File: src/rtl/ucsbece154b_fetch_queue.sv
`default_nettype none
// ============================================================================
// Module  : ucsbece154b_fetch_queue
// Brief   : Dual-issue instruction fetch queue. It accepts up to two
//           instructions per cycle and presents the two oldest entries to the
//           decode slots. A flush empties the queue in one cycle.
//           Defining FETCHQ_BYPASS_EN lets an empty queue forward incoming
//           instructions to the slot outputs in the same cycle.
// Revision: 1.0 - initial release
// ============================================================================
module ucsbece154b_fetch_queue #(
    parameter int DEPTH = 8,
    parameter int XLEN  = 32
) (
    input  logic                     clk,
    input  logic                     reset_n,
    input  logic [1:0]               EnqCnt_i,
    input  logic [XLEN-1:0]          EnqPC_i,
    input  logic [XLEN-1:0]          EnqInstr1_i,
    input  logic [XLEN-1:0]          EnqInstr2_i,
    output logic                     EnqReady_o,
    output logic [XLEN-1:0]          InstrD1_o,
    output logic [XLEN-1:0]          PCD1_o,
    output logic [XLEN-1:0]          InstrD2_o,
    output logic [XLEN-1:0]          PCD2_o,
    output logic                     ValidD1_o,
    output logic                     ValidD2_o,
    input  logic                     Issue1_i,
    input  logic                     Issue2_i,
    input  logic                     Flush_i,
    output logic [$clog2(DEPTH):0]   Count_o
);

    localparam int AW = $clog2(DEPTH);
    localparam logic [XLEN-1:0] c_NOP       = XLEN'(32'h0000_0013);
    localparam logic [AW:0]     c_READY_MAX = (AW+1)'(DEPTH - 2);

    logic [XLEN-1:0] r_pc    [DEPTH];
    logic [XLEN-1:0] r_instr [DEPTH];
    logic [AW-1:0]   r_head;
    logic [AW-1:0]   r_tail;
    logic [AW:0]     r_count;

    logic [1:0]      w_offer;
    logic            w_ready;
    logic [1:0]      w_enq;
    logic [AW-1:0]   w_head1;
    logic [AW-1:0]   w_tail1;
    logic [XLEN-1:0] w_pc2_in;
    logic            w_bypass;
    logic            w_pop1;
    logic            w_pop2;
    logic [1:0]      w_pop;
    logic            w_we0;
    logic            w_we1;

    assign w_offer  = (EnqCnt_i == 2'd3) ? 2'd0 : EnqCnt_i;
    assign w_ready  = (r_count <= c_READY_MAX);
    assign w_enq    = (w_ready && !Flush_i) ? w_offer : 2'd0;
    assign w_head1  = r_head + AW'(1);
    assign w_tail1  = r_tail + AW'(1);
    assign w_pc2_in = EnqPC_i + XLEN'(4);

`ifdef FETCHQ_BYPASS_EN
    assign w_bypass = (r_count == '0) && (w_enq != 2'd0);
`else
    assign w_bypass = 1'b0;
`endif

    assign EnqReady_o = w_ready;
    assign Count_o    = r_count;

    always_comb begin
        ValidD1_o = (r_count != '0);
        ValidD2_o = (r_count >= (AW+1)'(2));
        PCD1_o    = r_pc[r_head];
        InstrD1_o = r_instr[r_head];
        PCD2_o    = r_pc[w_head1];
        InstrD2_o = r_instr[w_head1];
        if (w_bypass) begin
            ValidD1_o = 1'b1;
            ValidD2_o = (w_enq == 2'd2);
            PCD1_o    = EnqPC_i;
            InstrD1_o = EnqInstr1_i;
            PCD2_o    = w_pc2_in;
            InstrD2_o = EnqInstr2_i;
        end
        if (!ValidD1_o) begin
            PCD1_o    = '0;
            InstrD1_o = c_NOP;
        end
        if (!ValidD2_o) begin
            PCD2_o    = '0;
            InstrD2_o = c_NOP;
        end
    end

    assign w_pop1 = Issue1_i & ValidD1_o;
    assign w_pop2 = Issue1_i & Issue2_i & ValidD2_o;
    assign w_pop  = {1'b0, w_pop1} + {1'b0, w_pop2};

    // Bypassed entries that decode consumes are skipped: head still advances past their slots.
    assign w_we0 = (w_enq != 2'd0) && !(w_bypass && w_pop1);
    assign w_we1 = (w_enq == 2'd2) && !(w_bypass && w_pop2);

    always_ff @(posedge clk) begin
        if (w_we0) begin
            r_pc[r_tail]    <= EnqPC_i;
            r_instr[r_tail] <= EnqInstr1_i;
        end
        if (w_we1) begin
            r_pc[w_tail1]    <= w_pc2_in;
            r_instr[w_tail1] <= EnqInstr2_i;
        end
    end

    always_ff @(posedge clk or negedge reset_n) begin
        if (!reset_n) begin
            r_head  <= '0;
            r_tail  <= '0;
            r_count <= '0;
        end else if (Flush_i) begin
            r_head  <= '0;
            r_tail  <= '0;
            r_count <= '0;
        end else begin
            r_head  <= r_head + AW'(w_pop);
            r_tail  <= r_tail + AW'(w_enq);
            r_count <= r_count + (AW+1)'(w_enq) - (AW+1)'(w_pop);
        end
    end

endmodule
`default_nettype wire

File: config.mk
export PLATFORM = ihp-sg13g2
export DESIGN_NAME = ucsbece154b_fetch_queue
export DESIGN_NICKNAME = d
export VERILOG_FILES = /design/src/rtl/ucsbece154b_fetch_queue.sv
export SDC_FILE = /design/constraint.sdc
export NUM_CORES = 1
export LEC_CHECK = 0
export ABC_AREA = 1
export BUFFER_PORTS_ARGS = -buffer_cell sg13g2_buf_2
export CORE_MARGIN = 24
export CORE_UTILIZATION = 55
export CTS_CLUSTER_DIAMETER = 200
export DETAILED_ROUTE_END_ITERATION = 10
export GPL_ROUTABILITY_DRIVEN = 0
export PLACE_DENSITY = 0.76
export SYNTH_ARGS = -nofsm -noshare
export SYNTH_HDL_FRONTEND = slang
export SYNTH_SLANG_ARGS = --single-unit
File: constraint.sdc
create_clock -name clk -period 5.8 [get_ports clk]
set_input_delay 1.45 -clock clk [delete_from_list [all_inputs] [get_ports clk]]
set_output_delay 1.45 -clock clk [all_outputs]
set_load 0.05 [all_outputs]
==> run_results.csv, run 1 <==
group,metric,value,unit
floorplanning,fp.dieH,361,µm
cts,post-cts-setup-buffers,0,
grt,grt_pass1_wl,230,mm
setup_path,criticalPathCategory,"reg2out",
timing,tns,0,ps
synth,yosysTopAreaCellShare,47.6,%
place,place_inst,4322,
setup_path,cp_slowest_cell,"nor2_1",
synth,synth_ff_type,"dfrbpq_1",
timing,clock_skew,14.0,ps
timing,fanout_violations,1,
place,port_buffers,237,
cts,clk_pin_slew,20,ps
timing,finalHoldViolations,0,
run,drv_cap,0,
route,viasPerCell,7.11,
grt,antenna_found_initial,0,
min_path,hold_path_class,"reg2reg",
route,antenna_left,0,
synth,synth.area.top_cells,"dfrbpq_1, a22oi_1, a221oi_1",
setup_path,cpPeakStageDelay,390,ps
power,total_leakage_power,2400,nW
floorplanning,nWellTaps,0,
layout,finalNonFillerCells,4420,
timing,final_critical_path_setup_slack,1480,ps
cts,clock_latency,350,ps
synth,syn_area_per_cell,15.3,µm²
setup_path,cp_common_cell,"buf_1",
route,dr_wl_metal4,13.4,mm
cts,cts_htree_levels,4,
timing,worst_slew_pin_slew,579,ps
route,wl_metal2,67.6,mm
synth,synth_common_cells,"dfrbpq_1, a22oi_1, nand2_1",
setup_path,cp_data_required_time,4350,ps
floorplanning,row_count,82,
floorplanning,io_pins,238,
route,metal3WireLength,74.4,mm
cts,cts_root_buf,"buf_16",
timing,fmax,231,MHz
setup_path,crit_chain,"nand2_1 > inv_1 > nor2_1 > nor2_1 > buf_1 > buf_1 > buf_1 > buf_1 > nand4_1 > and3_1 > buf_2",
grt,grt_max_degree,17,
layout,utilization,66.3,%
floorplanning,initial_utilization,55.5,%
place,dp_slack,1190,ps
power,power.density,238,mW/mm²
timing,finalSetupViolations,0,
timing,hold_slack,307,ps
timing,slew_headroom,76.9,%
route,num_vias,31400,
grt,grt.total_usage,15.0,%
setup_path,start_kind,"register",
synth,ys_warn_count,1,
setup_path,path_max_fanout,8,
route,drcViolationCount,0,
setup_path,path_delay_family,"buffers and inverters",
synth,ys_types,31,
synth,synth-seq-cells,522,
timing,layout_min_cycle_time,4320,ps
route,drt_wl_total,156,mm
floorplanning,die-area,0.130,mm²
synth,yosysMostFrequentCell,"dfrbpq_1",
cts,cts.hold.buffers_added,0,
synth,synth_area,0.0537,mm²
setup_path,crit_buf_inv,6,
layout,diodes,0,
layout,syn_to_final_growth,19.4,%
timing,fin_crit_sh,74.5,%
power,peakVddDrop,15400,µV
place,hpwl,119,mm
cts,cts_sinks,522,
setup_path,endpoint_kind,"output port",
synth,synthCells,3504,
grt,grt_pass1_vias,30000,
layout,drive_gt1_share,8.21,%
route,wire_per_inst,35.3,µm
synth,synth_largest_area_cell,"dfrbpq_1",
cts,cts_tree,"built",
floorplanning,core_area,0.0969,mm²
layout,finalNetCount,4510,
floorplanning,die_w,361,µm
synth,yosysSeqAreaShare,47.6,%
outcome,violations,"max-fanout violations",
outcome,outcome,"finished, violations left",
route,dr.pass1.iters,5,
cts,clk_path_buf_depth,3,
grt,overflow,0,
cts,cts_buffers,83,
route,drt_iter0_markers,2982,
setup_path,cp.arrival,2870,ps
timing,slew_viol_final,0,
timing,grt_setup_unrepaired,"false",
cts,cts_resized,0,
[sequential cells by signal, indices dropped and copies added (netlist names)]
name / cells
r_head: 3
Count_o: 4
r_pc: 256
r_instr: 256
r_tail: 3
[per-stage QoR]
stage / power [mW] / area [µm²]
after floorplan: 9.95 / 57500
after CTS: 15.2 / 64200
final: 15.3 / 64200
after global placement: 11.5 / 59700
after detailed placement: 11.6 / 59700
after global routing: 15.9 / 64200
[per-layer routing]
layer	track usage, %	up-vias	share of wire, %
Metal1	-	14700	-
Metal2	33.8	14700	43
Metal3	26.0	1997	48
Metal4	1.20	82	8.6
Metal5	0	-	0.42
[cells by family after synthesis]
group,synth area share (%)
AOI/OAI and AO/OA,27.6
xor gates and xnor gates,0.459
buffers and inverters,8.14
DFF,47.6
muxes,0.608
other,0.0135
and+or+nand+nor,15.6
[area by class of cell]
type                       count  area, µm²
tie                          512       3720
inverter                     182       1010
clock buffer                  98       4450
multi-input combinational   2391      23800
timing repair buffer         715       5630
sequential                   522      25600
fill                        4859      32700
[worst min-delay path, cell delays in order (launching register included)]
cell	delay, ps
dfrbpq_1	190
nand2_1	50
o21ai_1	40
[report_power, final]
part	internal [mW]	switching (mW)
combinational	1.46	3.14
sequential	6.41	0.642
clock	2.45	1.18
total	10.3	4.97
[cell usage in the layout (no fill, tap or decap)]
| cell | instances |
|---|---|
| a21o_1 | 11 |
| a21oi_1 | 184 |
| a221oi_1 | 342 |
| a22oi_1 | 467 |
| and2_1 | 37 |
| and3_1 | 59 |
| buf_1 | 470 |
| buf_16 | 98 |
| buf_2 | 245 |
| dfrbpq_1 | 522 |
| inv_1 | 175 |
| inv_2 | 5 |
| inv_4 | 2 |
| mux2_1 | 18 |
| nand2_1 | 395 |
| nand2_2 | 7 |
| nand2b_1 | 2 |
| nand2b_2 | 1 |
| nand3_1 | 148 |
| nand4_1 | 33 |
| nor2_1 | 283 |
| nor2b_1 | 36 |
| nor3_1 | 15 |
| nor3_2 | 5 |
| o21ai_1 | 330 |
| or2_1 | 1 |
| tiehi | 512 |
| xnor2_1 | 15 |
| xor2_1 | 2 |
[worst paths after layout]
path,start,endpoint,slack [ps],cells past startpoint
worst max register to register,Count_o[2],r_instr[0][2],2860,12
min in group asynchronous,reset_n,Count_o[3],1290,1
worst min register to register,r_instr[1][21],r_instr[1][21],310,2
max in group asynchronous,reset_n,Count_o[0],4240,2
worst max-delay path,r_head[1],InstrD2_o[31],1480,11
worst min-delay path,r_instr[1][21],r_instr[1][21],310,2
(Power assumes the default switching activity.)
==> inputs of run 2 (changes only) <==
clock period = 4.47 ns   (was 5.8 ns; I/O delays follow)
==> run 2 against run 1 <==
  * The run still ends with max-fanout violations unresolved
  * Worst setup slack got worse by 980 ps
  * Die area unchanged
  * Clock power increased by 30%
  * Core utilization about the same
  * Global-route usage about the same
  * Sequential cell count unchanged
  * Sequential share of layout area about the same
  * Register-to-register slack got worse by 1400 ps
  * Clock-buffer cell count unchanged
  * Combinational power increased by 30%
  * Total power increased by 30%
==> run_results.csv, run 2 (synthesized netlist as in run 1, its figures left out) <==
group,metric,value,unit
timing,fin_crit_sh,88.9,%
run,drv_cap,0,
timing,grt_setup_unrepaired,"false",
power,intPower,13.4,mW
route,wire_per_inst,35.2,µm
grt,grt_pass1_wl,230,mm
layout,diodes,0,
floorplanning,die_w,361,µm
timing,slew_viol_final,0,
timing,worst_slew_pin_slew,631,ps
cts,cts_tree,"built",
place,port_buffers,237,
power,total_power,19.9,mW
power,pwr-share-clk,23.8,%
grt,antenna_found_initial,0,
grt,overflow,0,
cts,cts_htree_levels,4,
setup_path,reg2reg_from,"Count_o[2]",
layout,utilization,66.3,%
route,drt_wl_total,156,mm
grt,grt_pass1_vias,30200,
power,combPwrFrac,30.0,%
route,dr.pass1.iters,5,
setup_path,path_max_fanout,8,
setup_path,cp_data_required_time,4670,ps
power,power.density,309,mW/mm²
route,drt_iter0_markers,2939,
setup_path,criticalPathCategory,"in2reg",
setup_path,endpoint_kind,"register",
floorplanning,row_count,82,
timing,fanout_violations,1,
setup_path,path_delay_family,"simple AND/OR/NAND/NOR gates",
timing,slew_headroom,74.8,%
timing,fmax,252,MHz
min_path,hold_start,"r_instr[1][9]",
setup_path,crit_chain,"buf_2 > nand2_2 > nor3_2 > nand4_1 > nor3_2 > nand4_1 > nor3_2 > nand4_1 > nor3_2 > nand4_1 > nor3_2 > nand3_1 > xnor2_1 > o21ai_1",
layout,final_common_cell,"dfrbpq_1",
min_path,hold_path_class,"reg2reg",
cts,cts_buffers,83,
floorplanning,io_pins,238,
route,dr_wl_metal4,13.2,mm
layout,layout_common_cells,"dfrbpq_1, tiehi, buf_1, a22oi_1, nand2_1",
route,drcViolationCount,0,
outcome,outcome,"finished, violations left",
setup_path,cp-startpoint,"EnqPC_i[2]",
route,viasPerCell,7.10,
route,metal3WireLength,73.7,mm
layout,finalNetCount,4513,
place,post_dp_cell_area,0.0597,mm²
cts,cts.hold.buffers_added,0,
floorplanning,core_area,0.0969,mm²
cts,clock_latency,340,ps
outcome,violations,"max-fanout violations",
layout,fill_cells,4871,
setup_path,crit_buf_inv,1,
timing,finalSetupViolations,0,
power,swShare,32.5,%
cts,cts_resized,0,
power,total_leakage_power,2390,nW
route,antenna_left,0,
cts,post-cts-setup-buffers,0,
cts,clk_path_buf_depth,3,
power,switchingPower,6.45,mW
timing,clock_skew,15.3,ps
power,power_frac_seq,46.1,%
setup_path,cpPeakStageDelay,410,ps
floorplanning,nWellTaps,0,
route,wl_metal2,67.7,mm
layout,final_area,0.0642,mm²
timing,finalHoldViolations,0,
layout,syn_to_final_growth,19.4,%
timing,layout_min_cycle_time,3970,ps
cts,cts_root_buf,"buf_16",
timing,tns,0,ps
cts,clk_pin_slew,30,ps
floorplanning,initial_utilization,55.5,%
layout,drive_gt1_share,8.16,%
grt,grt_max_degree,17,
setup_path,cp_slowest_cell,"nand4_1",
floorplanning,fp.dieH,361,µm
grt,grt.total_usage,15.0,%
setup_path,start_kind,"input port",
setup_path,cp.arrival,4170,ps
cts,cts_sinks,522,
floorplanning,die-area,0.130,mm²
route,num_vias,31400,
timing,hold_slack,307,ps
setup_path,cp_common_cell,"nor3_2",
place,hpwl,119,mm
power,peakVddDrop,5710,µV
## run 2: cell count changes in the layout (fill, tap and decap cells not counted), sizes merged
| cell | before | now |
|---|---|---|
| buf | 813 | 816 |
## run 2: worst register-to-register path: stages, from the launching register on
cell      delay (ps)
dfrbpq_1         230
nand3_1          100
nor2b_1          110
and3_1           170
nor2_1           190
inv_1            170
nand2_1          190
inv_1            250
nor2_1           540
inv_1            330
buf_1            230
buf_1            200
nor2_1            90
a221oi_1          50
## run 2: worst paths after layout
path,slack (ps),cells past startpoint,endpoint
worst max-delay path,500,14,r_pc[0][31]
worst min-delay path,310,2,r_instr[1][9]
worst max register to register,1480,13,r_instr[7][10]
worst min register to register,310,2,r_instr[1][9]
max in group asynchronous,3220,2,r_head[2]
min in group asynchronous,970,1,Count_o[2]
## run 2: final cells by class
class                      count  area, µm²  share of cell area (%)
clock buffer                  98       4450                    6.93
tie                          512       3720                    5.79
sequential                   522      25600                    39.8
multi-input combinational   2391      23800                    37.1
timing repair buffer         718       5650                    8.80
inverter                     182       1010                    1.57
## run 2: stage by stage
| stage | setup slack [ps] | instances |
|---|---|---|
| 2_1_floorplan | 1300 | 4015 |
| 3_3_place_gp | 335 | 4325 |
| 3_5_place_dp | 227 | 4325 |
| 4_1_cts | 602 | 4423 |
| 5_1_grt | 256 | 4423 |
| 6_report | 495 | 4423 |
## run 2: per-layer routing
| metal | global-route usage [%] | vias up | share of wire (%) |
|---|---|---|---|
| Metal1 | - | 14700 | - |
| Metal2 | 33.9 | 14700 | 43 |
| Metal3 | 25.6 | 1938 | 47 |
| Metal4 | 0.955 | 73 | 8.5 |
| Metal5 | 0.327 | - | 0.79 |
## run 2: power by group through the flow
stage | registers, mW | logic (mW) | clock network (mW)
5_1_grt | 9.26 | 6.43 | 4.88
4_1_cts | 9.12 | 5.93 | 4.70
3_3_place_gp | 9.13 | 5.79 | 0
3_5_place_dp | 9.16 | 5.88 | 0
6_report | 9.16 | 5.97 | 4.73
2_1_floorplan | 8.87 | 4.04 | 0
==> inputs of run 3 (changes only) <==
clock period = 5.05 ns   (was 4.47 ns; I/O delays follow)
==> run 3 against run 2 <==
  * First-iteration DRC count rose by 2.1%
  * Critical path type is now reg2out
  * Hold slack barely moved
  * Sequential cell count did not move
  * Clock-buffer cell count did not move
  * Core utilization barely moved
  * The run still ends with max-fanout violations unresolved
  * Clock skew rose by 15 ps
  * Routed wire length rose by 0.58%
  * Total power fell by 11%
==> run_results.csv, run 3 (synthesized netlist as in run 1, its figures left out) <==
group,metric,value,unit
timing,clock_skew,30.4,ps
route,wl_metal2,69.1,mm
setup_path,cp_slowest_cell,"buf_1",
setup_path,criticalPathCategory,"reg2out",
route,metal3WireLength,73.9,mm
layout,final_area,0.0642,mm²
cts,cts_root_buf,"buf_16",
timing,final_critical_path_setup_slack,849,ps
setup_path,cp-startpoint,"r_head[1]",
cts,cts_resized,0,
layout,multiInputGateArea,0.0238,mm²
timing,finalSetupViolations,0,
route,antenna_left,0,
outcome,violations,"max-fanout violations",
floorplanning,fp.dieH,361,µm
timing,grt_setup_unrepaired,"false",
layout,seq_area,0.0256,mm²
layout,finalNetCount,4512,
setup_path,cp.arrival,2940,ps
setup_path,reg2reg_from,"Count_o[0]",
min_path,hold_path_class,"reg2reg",
route,dr.pass1.iters,5,
setup_path,cp_common_cell,"buf_1",
route,drt_wl_total,157,mm
grt,grt.total_usage,15.1,%
timing,worst_slew_pin_slew,926,ps
route,wire_per_inst,35.4,µm
grt,antenna_found_initial,0,
route,viasPerCell,7.05,
timing,fanout_violations,1,
timing,fmax,238,MHz
cts,clock_latency,360,ps
setup_path,path_max_fanout,8,
route,top_layer,"Metal5",
layout,final_common_cell,"dfrbpq_1",
place,hpwl,120,mm
floorplanning,die_w,361,µm
floorplanning,core_area,0.0969,mm²
timing,slew_headroom,63.1,%
grt,grt_pass1_wl,230,mm
timing,slew_viol_final,0,
layout,fill_cells,4886,
route,drt_iter0_markers,3001,
cts,cts_tree,"built",
grt,grt_pass1_vias,29700,
layout,syn_to_final_growth,19.5,%
timing,layout_min_cycle_time,4200,ps
floorplanning,nWellTaps,0,
grt,grt_max_degree,17,
min_path,hold_start,"r_pc[5][13]",
setup_path,endpoint_kind,"output port",
cts,cts_buffers,83,
setup_path,cpPeakStageDelay,250,ps
setup_path,path_delay_family,"buffers and inverters",
cts,clk_path_buf_depth,3,
cts,cts_sinks,522,
cts,clk_pin_slew,20,ps
route,drcViolationCount,0,
floorplanning,initial_utilization,55.5,%
floorplanning,row_count,82,
outcome,outcome,"finished, violations left",
setup_path,start_kind,"register",
cts,cts.hold.buffers_added,0,
timing,tns,0,ps
floorplanning,io_pins,238,
timing,fin_crit_sh,83.2,%
power,power.density,274,mW/mm²
power,peakVddDrop,6800,µV
floorplanning,die-area,0.130,mm²
route,dr_wl_metal4,12.7,mm
cts,post-cts-setup-buffers,0,
layout,diodes,0,
layout,layout_common_cells,"dfrbpq_1, tiehi, buf_1, a22oi_1, nand2_1",
setup_path,cp_data_required_time,3790,ps
cts,cts_htree_levels,4,
grt,overflow,0,
route,num_vias,31200,
setup_path,crit_chain,"nand2_1 > inv_1 > buf_1 > buf_1 > buf_1 > buf_1 > buf_1 > buf_1 > buf_1 > buf_1 > a22oi_1 > a221oi_1 > buf_2",
layout,drive_gt1_share,8.30,%
run,drv_cap,0,
place,dp_slack,642,ps
timing,finalHoldViolations,0,
power,total_leakage_power,2390,nW
layout,utilization,66.3,%
place,port_buffers,237,
setup_path,crit_buf_inv,10,
place,post_dp_cell_area,0.0598,mm²
## run 3: stage by stage
step	hold slack [ps]	total power, mW	std cells
global placement	295	13.2	4324
finish	308	17.6	4422
floorplan	276	11.4	4015
global route	323	18.2	4422
CTS	306	17.5	4422
detailed placement	299	13.3	4324
## run 3: report_power, final
group	switching (mW)	total, mW	internal [mW]
clock network	1.37	4.18	2.81
logic	3.61	5.30	1.69
registers	0.745	8.11	7.37
total	5.72	17.6	11.9
## run 3: cell type report
type	count	share of cell area (%)
Tie cell	512	5.79
Timing Repair Buffer	717	8.83
Sequential cell	522	39.8
Clock buffer	98	6.92
Multi-Input combinational cell	2391	37.1
Inverter	182	1.57
## run 3: path summary, 6_finish.rpt
path                                      end  slack, ps  depth (start not counted)
worst max-delay path            InstrD1_o[19]        850                         13
worst min-delay path              r_pc[5][13]        310                          2
min in group asynchronous           r_head[1]       1120                          1
max in group asynchronous           r_tail[2]       3650                          2
worst min register to register    r_pc[5][13]        310                          2
worst max register to register    r_pc[5][21]       1830                         12
## run 3: worst reg2reg max path, stage delays in order, from the launching register on
cell	delay, ps
dfrbpq_1	210
nand3_1	60
nor2b_1	150
and3_1	230
buf_1	190
nand2_1	310
a21oi_1	800
inv_1	480
buf_1	270
buf_1	180
a21oi_1	90
o21ai_1	80
o21ai_1	60
## run 3: layer usage
layer	global-route usage (%)	vias to the layer above
Metal1	-	14700
Metal2	34.6	14500
Metal3	25.6	1874
Metal4	0.882	101
Metal5	0.213	-
